--- src/rtl/fir_ctrl_pkg.sv ---
// Shared types and default sizes for the FIR block sequencer.
package fir_ctrl_pkg;

   localparam int FC_DATA_W  = 16;
   localparam int FC_ADDR_W  = 10;
   localparam int FC_FIR_LAT = 2;

   typedef enum logic [1:0] {
      IDLE,
      RUN,
      FLUSH,
      DONE
   } state_t;

endpackage

--- src/rtl/fir_ctrl_skid.sv ---
// Two-entry sample FIFO between the sample RAM read port and the FIR input.
module fir_ctrl_skid
   import fir_ctrl_pkg::*;
#(
   parameter int DATA_W = FC_DATA_W
) (
   input  logic              clk,
   input  logic              rst_n,
   input  logic              i_clr,
   input  logic              i_push,
   input  logic [DATA_W-1:0] i_data,
   input  logic              i_pop,
   output logic [DATA_W-1:0] o_head,
   output logic [1:0]        o_count,
   output logic              o_empty
);

   logic [DATA_W-1:0] r_mem [2];
   logic              r_rd_ptr;
   logic              r_wr_ptr;
   logic [1:0]        r_count;
   logic              w_do_pop;
   logic              w_do_push;

   assign w_do_pop  = i_pop && (r_count != 2'd0);
   // A push into a full FIFO is only legal when the head leaves in the same cycle.
   assign w_do_push = i_push && ((r_count != 2'd2) || w_do_pop);

   always_ff @(posedge clk or negedge rst_n) begin
      if (!rst_n) begin
         r_rd_ptr <= 1'b0;
         r_wr_ptr <= 1'b0;
         r_count  <= 2'd0;
      end else if (i_clr) begin
         r_rd_ptr <= 1'b0;
         r_wr_ptr <= 1'b0;
         r_count  <= 2'd0;
      end else begin
         if (w_do_push) r_wr_ptr <= ~r_wr_ptr;
         if (w_do_pop)  r_rd_ptr <= ~r_rd_ptr;
         r_count <= r_count + {1'b0, w_do_push} - {1'b0, w_do_pop};
      end
   end

   always_ff @(posedge clk) begin
      if (w_do_push && !i_clr) r_mem[r_wr_ptr] <= i_data;
   end

   assign o_head  = r_mem[r_rd_ptr];
   assign o_count = r_count;
   assign o_empty = (r_count == 2'd0);

endmodule

--- src/rtl/fir_seq_ctrl.sv ---
// Block sequencer: streams a sample RAM block through the FIR, flushes it
// with zeros and writes the filtered block to the result RAM.
module fir_seq_ctrl
   import fir_ctrl_pkg::*;
#(
   parameter int DATA_W  = FC_DATA_W,
   parameter int ADDR_W  = FC_ADDR_W,
   parameter int FIR_LAT = FC_FIR_LAT
) (
   input  logic              clk,
   input  logic              rst_n,
   input  logic              start,
   input  logic [ADDR_W:0]   len,
   input  logic              abort,
   output logic              busy,
   output logic              done,
   output logic              rd_en,
   output logic [ADDR_W-1:0] rd_addr,
   input  logic [DATA_W-1:0] rd_data,
   output logic              fir_clk_en,
   output logic [DATA_W-1:0] fir_in,
   input  logic [DATA_W-1:0] fir_out,
   output logic              wr_en,
   output logic [ADDR_W-1:0] wr_addr,
   output logic [DATA_W-1:0] wr_data,
   input  logic              wr_ready
);

   localparam int               CNT_W = ADDR_W + 2;
   localparam logic [CNT_W-1:0] LAT_C = CNT_W'(FIR_LAT);

   state_t            r_state;
   state_t            w_state_nxt;
   logic [ADDR_W:0]   r_len;
   logic [ADDR_W:0]   r_rd_cnt;
   logic [CNT_W-1:0]  r_step_cnt;
   logic              r_rd_pend;

   logic              w_accept;
   logic              w_kill;
   logic              w_rd;
   logic              w_step;
   logic              w_wr;
   logic              w_push;
   logic              w_pop;
   logic              w_empty;
   logic [1:0]        w_count;
   logic [DATA_W-1:0] w_head;
   logic [CNT_W-1:0]  w_len_x;

   assign w_len_x  = {1'b0, r_len};
   assign w_accept = start && (r_state == IDLE);
   assign w_kill   = abort && (r_state != IDLE);

   // Keep held + in-flight samples within the two buffer slots, counting the
   // slot freed by a step in this same cycle.
   assign w_rd = !w_kill && (r_state == RUN) && (r_rd_cnt < r_len) &&
                 (({1'b0, w_count} + {2'b0, r_rd_pend}) < (3'd2 + {2'b0, w_step}));

   // Backpressure only matters once the FIR output carries real results.
   assign w_step = !w_kill &&
                   (((r_state == RUN) && !w_empty) || (r_state == FLUSH)) &&
                   ((r_step_cnt < LAT_C) || wr_ready);

   assign w_wr   = w_step && (r_step_cnt >= LAT_C);
   assign w_pop  = w_step && (r_state == RUN);
   assign w_push = r_rd_pend && (r_state == RUN) && !w_kill;

   fir_ctrl_skid #(
      .DATA_W (DATA_W)
   ) u_skid (
      .clk     (clk),
      .rst_n   (rst_n),
      .i_clr   (w_kill || w_accept),
      .i_push  (w_push),
      .i_data  (rd_data),
      .i_pop   (w_pop),
      .o_head  (w_head),
      .o_count (w_count),
      .o_empty (w_empty)
   );

   always_comb begin
      w_state_nxt = r_state;
      case (r_state)
         IDLE:    if (start) w_state_nxt = (len == '0) ? DONE : RUN;
         RUN:     if (w_step && (r_step_cnt == w_len_x - CNT_W'(1))) w_state_nxt = FLUSH;
         FLUSH:   if (w_step && (r_step_cnt == w_len_x + LAT_C - CNT_W'(1))) w_state_nxt = DONE;
         DONE:    w_state_nxt = IDLE;
         default: w_state_nxt = IDLE;
      endcase
      if (w_kill) w_state_nxt = IDLE;
   end

   always_ff @(posedge clk or negedge rst_n) begin
      if (!rst_n) begin
         r_state    <= IDLE;
         r_len      <= '0;
         r_rd_cnt   <= '0;
         r_step_cnt <= '0;
         r_rd_pend  <= 1'b0;
      end else begin
         r_state   <= w_state_nxt;
         r_rd_pend <= w_rd;
         if (w_accept) begin
            r_len      <= len;
            r_rd_cnt   <= '0;
            r_step_cnt <= '0;
         end else begin
            if (w_rd)   r_rd_cnt   <= r_rd_cnt + 1'b1;
            if (w_step) r_step_cnt <= r_step_cnt + 1'b1;
         end
      end
   end

   assign busy       = (r_state != IDLE);
   assign done       = (r_state == DONE);
   assign rd_en      = w_rd;
   assign rd_addr    = ADDR_W'(r_rd_cnt);
   assign fir_clk_en = w_step;
   assign fir_in     = ((r_state == RUN) && !w_empty) ? w_head : '0;
   assign wr_en      = w_wr;
   assign wr_addr    = w_wr ? ADDR_W'(r_step_cnt - LAT_C) : '0;
   assign wr_data    = w_wr ? fir_out : '0;

endmodule

--- config.mk ---
export PLATFORM = ihp-sg13g2
export DESIGN_NAME = fir_seq_ctrl
export DESIGN_NICKNAME = d
export VERILOG_FILES = /design/src/rtl/fir_ctrl_pkg.sv /design/src/rtl/fir_ctrl_skid.sv /design/src/rtl/fir_seq_ctrl.sv
export SDC_FILE = /design/constraint.sdc
export NUM_CORES = 1
export LEC_CHECK = 0
export BUFFER_PORTS_ARGS = -buffer_cell sg13g2_buf_1
export CAP_MARGIN = 10
export CORE_UTILIZATION = 59
export CTS_CLUSTER_SIZE = 6
export DETAILED_ROUTE_END_ITERATION = 8
export GPL_ROUTABILITY_DRIVEN = 0
export GPL_TIMING_DRIVEN = 0
export MAX_ROUTING_LAYER = Metal4
export PLACE_DENSITY = 0.93
export SYNTH_ARGS = -nofsm -noshare
export SYNTH_HDL_FRONTEND = slang
export SYNTH_SLANG_ARGS = --single-unit
--- constraint.sdc ---
create_clock -name clk -period 2.4 [get_ports clk]
set_input_delay 0 -clock clk [delete_from_list [all_inputs] [get_ports clk]]
set_output_delay 0 -clock clk [all_outputs]
set_load 0.005 [all_outputs]
==> results of run 1 <==
-- worst max-delay path, delay by kind of cell, from the launching register on --
family	cells	cell delay, ps
buf+inv	8	790
simple gates	5	810
compound gates	1	140
flops	1	170
-- registers in the layout, indices dropped and copies added (netlist names) --
name             cells
u_skid.o_count       2
u_skid.r_wr_ptr      1
u_skid.r_mem        32
u_skid.r_rd_ptr      1
r_step_cnt          12
r_rd_pend            1
r_len               11
r_state              2
r_rd_cnt            11
-- power by group --
part / switching (mW) / internal [mW]
combinational: 0.342 / 0.332
sequential: 0.0695 / 1.92
clock: 0.349 / 0.511
total: 0.760 / 2.77
-- worst paths after layout --
check	start	endpoint	slack, ps	cells past startpoint
min in group asynchronous	rst_n	r_step_cnt[4]	260	2
max	r_step_cnt[8]	wr_data[12]	170	14
max reg2reg	r_step_cnt[2]	u_skid.r_mem[1][6]	270	13
min	start	r_rd_cnt[10]	30	4
min reg2reg	u_skid.r_wr_ptr	u_skid.r_wr_ptr	300	2
max in group asynchronous	rst_n	r_len[5]	1540	4
-- routing by layer --
layer   wire [um]  global-route usage [%]  up-vias
Metal5          0                       -        -
Metal1          -                       -     2302
Metal4       1404                  0.5371        0
Metal3       7465                   14.70      234
Metal2      11380                   34.16     2185
-- placed cells by master (no fill, tap or decap), types with 4 or more instances in the layout --
| cell type | Yosys | final |
|---|---|---|
| buf_1 | 44 | 177 |
| dfrbpq_1 | 73 | 73 |
| nor2_1 | 58 | 58 |
| mux2_1 | 44 | 44 |
| a21oi_1 | 39 | 39 |
| o21ai_1 | 35 | 35 |
| tiehi | 1 | 32 |
| dlygate4sd3_1 | 0 | 29 |
| and2_1 | 28 | 28 |
| nor2b_1 | 28 | 28 |
| inv_1 | 20 | 27 |
| nand2_1 | 26 | 26 |
| xnor2_1 | 23 | 23 |
| buf_8 | 2 | 18 |
| xor2_1 | 14 | 14 |
| nor3_1 | 11 | 11 |
| nand3_1 | 11 | 11 |
| nand2b_1 | 10 | 10 |
| a21o_1 | 10 | 10 |
| nand4_1 | 10 | 10 |
| nor4_1 | 8 | 8 |
| buf_2 | 6 | 8 |
| and4_1 | 7 | 7 |
| or3_1 | 6 | 6 |
| or4_1 | 5 | 5 |
| buf_4 | 4 | 5 |
| or2_1 | 5 | 5 |
| a22oi_1 | 4 | 4 |
| nand3b_1 | 4 | 4 |
| and3_1 | 4 | 4 |
-- repair_timing --
item,in CTS,in global routing
hold buffers,29,0
resized for setup,0,2
endpoints found under the hold margin,45,0
endpoints found under the setup margin,0,8
setup buffers,0,1
-- per-stage QoR --
| stage | area (sq um) | utilization [%] |
|---|---|---|
| floorplan | 8658 | - |
| global placement | 9413 | 67.48 |
| detailed placement | 9624 | 68.99 |
| CTS | 10530 | 75.47 |
| global route | 10550 | 75.60 |
| finish | 10550 | 75.60 |
-- cell families after synthesis --
family / share of synthesized area (%)
muxes: 9.467
DFF: 42.41
and+or+nand+nor: 23.86
buffers and inverters: 7.315
xor gates and xnor gates: 6.368
AOI/OAI and AO/OA: 10.50
other: 0.08606
-- layout make-up --
| class | count | area (sq um) | share of cell area, % |
|---|---|---|---|
| tie | 32 | 232.2 | 2.202 |
| inverter | 23 | 137.9 | 1.308 |
| clock buffer | 17 | 391.9 | 3.716 |
| clock inverter | 7 | 38.10 | 0.3613 |
| timing repair buffer | 164 | 1457 | 13.82 |
| multi-input combinational | 394 | 4233 | 40.14 |
| buffer | 56 | 479.0 | 4.542 |
| sequential | 73 | 3576 | 33.91 |
==> flow_metrics.tcl, run 1 <==
set metrics [dict create \
    status "finished with violations" \
    violations "max-fanout violations" \
    drv_slew 0 \
    timing.max_cap.violations 0 \
    clk_latency_ps 340 \
    tritoncts "done" \
    io_buffers 104 \
    coreArea_sq_um 13950 \
    ys_warn_count 1 \
    relSlewSlack_pct 86.56 \
    nFillCells 564 \
    clock.fmax_ghz 0.4481 \
    core.rowCount 31 \
    grt_max_degree 17 \
    die_w_um 154.6 \
    diodes 0 \
    grtUsageTotal_pct 16.30 \
    cp_cell_sequence "buf_1, or4_1, or4_1, a22oi_1, nand2_2, inv_4, nand2_1, buf_4, buf_2, inv_2, buf_2, buf_2, and2_1, buf_1" \
    power.leakage_nw 289.1 \
    crit_required_ps 2400 \
    wirelength_um 20250 \
    syn_inst 547 \
    hpwl_um 14880 \
    die_h_um 154.6 \
    p_per_area_nw_per_um2 334.6 \
    fin_crit_ps 2232 \
    crit_path_end_kind "output pin" \
    via_per_inst 6.163 \
    synth_top_cell_by_area "dfrbpq_1" \
    ys.flop_type "dfrbpq_1" \
    drtIter0Drc 489 \
    layout.nets 809 \
    skew_ps 9.132 \
    taps 0 \
    ys_seq_elements 73 \
    syn-cell-area_sq_um 8433 \
    holdWs_ps 31.51 \
    crit_top_cell "buf_2" \
    first_pass_iters 5 \
    fanout_violations 1 \
    start_util_pct 60.46 \
    ir_drop_uv 7342 \
    area_growth_syn_to_layout_pct 25.04 \
    start_kind "flip-flop" \
    antenna_found_initial 0 \
    cp_slowest_cell "or4_1" \
    cts_sinks 73 \
    pre_cts_ws_ps 306.0 \
    setup_tns_ps 0 \
    grt_pass1_vias 4494 \
    ant_nets 0 \
    critPathMaxFanout 8 \
    cts_root_buffer "buf_4" \
    dieArea_sq_um 23890 \
    drive_above_1_share_pct 4.569 \
    rsz0062_at_grt "false" \
    cts_buffers 17 \
    hp-class "primary input to flip-flop" \
    vias 4721 \
    yosys-top-cells-area "dfrbpq_1, mux2_1, nor2_1, a21oi_1, xnor2_1" \
    fin_crit_sh_pct 92.99 \
    drc 0 \
    synth_top_area_share_pct 42.41 \
    syn_area_per_cell_sq_um 15.42 \
    synth_commonest_cells "dfrbpq_1, nor2_1, buf_1, mux2_1, a21oi_1" \
    clockBufferDepth 2 \
    synth_cell_type_count 33 \
    htree_levels 4 \
    fin_cells 766 \
    finalPower_mw 3.528 \
    grt_overflow 0 \
    wl_per_cell_um 26.44 \
    grt_pass1_wl_um 31670 \
    placed_cells 711 \
    finalSetupViolCount 0 \
    io_pins 105 \
    hold_viol 0 \
    arrival_ps 2230 \
    synth.most_common_cell "dfrbpq_1" \
    fin_ws_ps 168.2 \
    critPathKind "flip-flop to output pin" \
    max_stage_delay_ps 270 \
    tightest_slew_ps 336.9 \
    clk_pin_slew_ps 40 \
    ys_seq_area_share_pct 42.41 \
]
Note: power is estimated with default switching activity, not from simulation.
==> inputs of run 2 (changes only) <==
ABC_AREA = 1   (was unset)
TNS_END_PERCENT = 10   (was unset)
==> run 2 against run 1 <==
The run still ends with max-fanout violations unresolved. Core utilization down 0.099 points. Critical path depth up 3. Cell area decreased by 0.53%. Setup slack better by 99 ps. Synthesized cell count rose by 18%. Sequential share of layout area increased by 0.18 points. Synthesized area shrank 0.88%. Non-clock buffer count shrank 13. Flip-flop and latch count unchanged. Global-route usage fell by 0.26 points. Cell count rose by 13%. Largest cell class unchanged.
==> flow_metrics.tcl, run 2 <==
set metrics [dict create \
    status "finished with violations" \
    violations "max-fanout violations" \
    critPathKind "flip-flop to output pin" \
    drc 0 \
    ys.flop_type "dfrbpq_1" \
    via_per_inst 5.769 \
    synth_cell_type_count 29 \
    syn-cell-area_sq_um 8359 \
    hold_viol 0 \
    finalSetupViolCount 0 \
    final_common_cell "nand2_1" \
    cts_sinks 73 \
    grt_pass1_vias 4827 \
    htree_levels 4 \
    dieArea_sq_um 23730 \
    core.rowCount 31 \
    tightest_slew_ps 252.2 \
    clk_pin_slew_ps 30 \
    largest_reg_flops 32 \
    drtIter0Drc 393 \
    grt_overflow 0 \
    arrival_ps 2130 \
    r2r_cells 14 \
    synth_top_cell_by_area "dfrbpq_1" \
    max_flop_register "u_skid.r_mem" \
    die_h_um 154.0 \
    drive_above_1_share_pct 6.019 \
    fin_ws_ps 266.7 \
    taps 0 \
    synth_commonest_cells "nand2_1, inv_1, dfrbpq_1" \
    synth.most_common_cell "nand2_1" \
    yosys-top-cells-area "dfrbpq_1, nand2_1, o21ai_1, nor2_1, inv_1" \
    critPathMaxFanout 8 \
    die_w_um 154.0 \
    timing.max_cap.violations 0 \
    utilization_pct 75.50 \
    coreArea_sq_um 13890 \
    fin_crit_sh_pct 88.89 \
    wirelength_um 19830 \
    cts_buffers 17 \
    rsz0062_at_grt "false" \
    clockBufferDepth 2 \
    sw_frac_of_total_pct 30.06 \
    grt_pass1_wl_um 31770 \
    p_int_mw 3.190 \
    ys_seq_elements 73 \
    clkPwrFrac_pct 18.5 \
    synth_top_area_share_pct 42.78 \
    syn_inst 645 \
    diodes 0 \
    grt_max_degree 17 \
    syn_area_per_cell_sq_um 12.96 \
    reg.largest.list "u_skid.r_mem (32), r_step_cnt (12)" \
    io_pins 105 \
    start_util_pct 60.17 \
    ant_nets 0 \
    antenna_found_initial 0 \
    layout.nets 907 \
    fin_crit_ps 2133 \
    grtUsageTotal_pct 16.05 \
    layout_common_cells "nand2_1, buf_1, inv_1" \
    first_pass_iters 5 \
    ir_drop_uv 5052 \
    crit_required_ps 2400 \
    tritoncts "done" \
    relSlewSlack_pct 89.94 \
    setup_tns_ps 0 \
    crit_path_end_kind "output pin" \
    clk_latency_ps 330 \
    hpwl_um 14490 \
    sequentialPowerShare_pct 50.4 \
    io_buffers 104 \
    vias 4984 \
    dpl_cell_area_sq_um 9535 \
    placed_cells 807 \
    start_kind "flip-flop" \
    fanout_violations 1 \
    p_per_area_nw_per_um2 434.9 \
    power.leakage_nw 287.1 \
    ys_warn_count 1 \
    area_growth_syn_to_layout_pct 25.48 \
    finalPower_mw 4.561 \
    clock.fmax_ghz 0.4688 \
    r2r_end "r_state[1]" \
    reg2reg_slack_ps 330 \
    ys_seq_area_share_pct 42.78 \
    wl_per_cell_um 22.95 \
    cts_root_buffer "buf_4" \
    switching_power_mw 1.371 \
    pwr-share-comb_pct 31.1 \
    fin_cells 864 \
    nFillCells 590 \
    r2r_start "r_len[3]" \
    skew_ps 8.274 \
    pre_cts_ws_ps 402.0 \
    drv_slew 0 \
    hp-class "primary input to async pin" \
    finalInstanceArea_sq_um 10490 \
    holdWs_ps 94.19 \
]
[run 2: layer usage]
metal / GRT usage (%) / wire length [um] / up-vias
Metal4: 0.9465 / 1684 / 0
Metal3: 16.39 / 8212 / 273
Metal5: - / 0 / -
Metal2: 30.69 / 9934 / 2220
Metal1: - / - / 2491
[run 2: how the worst max path moves through the flow]
stage	end	depth (start not counted)	slack [ps]	start
floorplan	u_skid.r_mem[0][10]	13	900	r_step_cnt[2]
global placement	u_skid.r_mem[0][15]	13	720	r_step_cnt[2]
detailed placement	u_skid.r_mem[0][8]	14	400	r_step_cnt[1]
CTS	wr_data[2]	16	120	r_step_cnt[1]
global route	wr_data[7]	17	3	r_step_cnt[1]
finish	wr_data[7]	17	270	r_step_cnt[1]
[run 2: repair_timing]
item,CTS,global route
gates resized for setup,0,3
setup buffers,0,3
hold endpoints to repair,45,0
hold buffers,30,0
setup endpoints to repair,0,16
[run 2: area by class of cell]
type                       instances  area, sq um  area share (%)
timing repair buffer             164         1475           14.06
sequential                        73         3576           34.09
multi-input combinational        452         3863           36.83
clock inverter                     7        38.10          0.3633
inverter                          76        415.5           3.961
tie                               32        232.2           2.214
clock buffer                      17        391.9           3.736
buffer                            43        497.1           4.740
[run 2: worst max-delay path, cell delays in order (launching register included)]
cell and delay (ps):
dfrbpq_1 190, buf_8 90, nor3_2 120, nand3_1 110
buf_4 100, nor3_2 80, nand4_1 160, nand2b_2 70
nand3_1 80, buf_4 120, inv_2 60, nand2_1 60
buf_4 80, buf_2 100, buf_2 100, buf_2 110
nor2b_1 80, buf_1 100
[run 2: logic make-up (layout without fill, tap and decap cells)]
| kind of cell | after synthesis | count (layout) | synth area share [%] |
|---|---|---|---|
| other | 1 | 32 | 0.08683 |
| buffers and inverters | 119 | 307 | 10.92 |
| XOR/XNOR | 16 | 16 | 2.778 |
| flip-flops | 73 | 73 | 42.78 |
| AND/OR/NAND/NOR | 332 | 332 | 31.93 |
| AO/OA/AOI/OAI | 104 | 104 | 11.50 |
[run 2: power by group through the flow]
stage               registers, mW  logic, mW  clock network (mW)
floorplan                    2.25      0.949                   0
global placement             2.29       1.20                   0
detailed placement           2.31       1.31                   0
CTS                          2.29       1.36               0.846
global route                 2.33       1.59               0.906
finish                       2.30       1.42               0.843
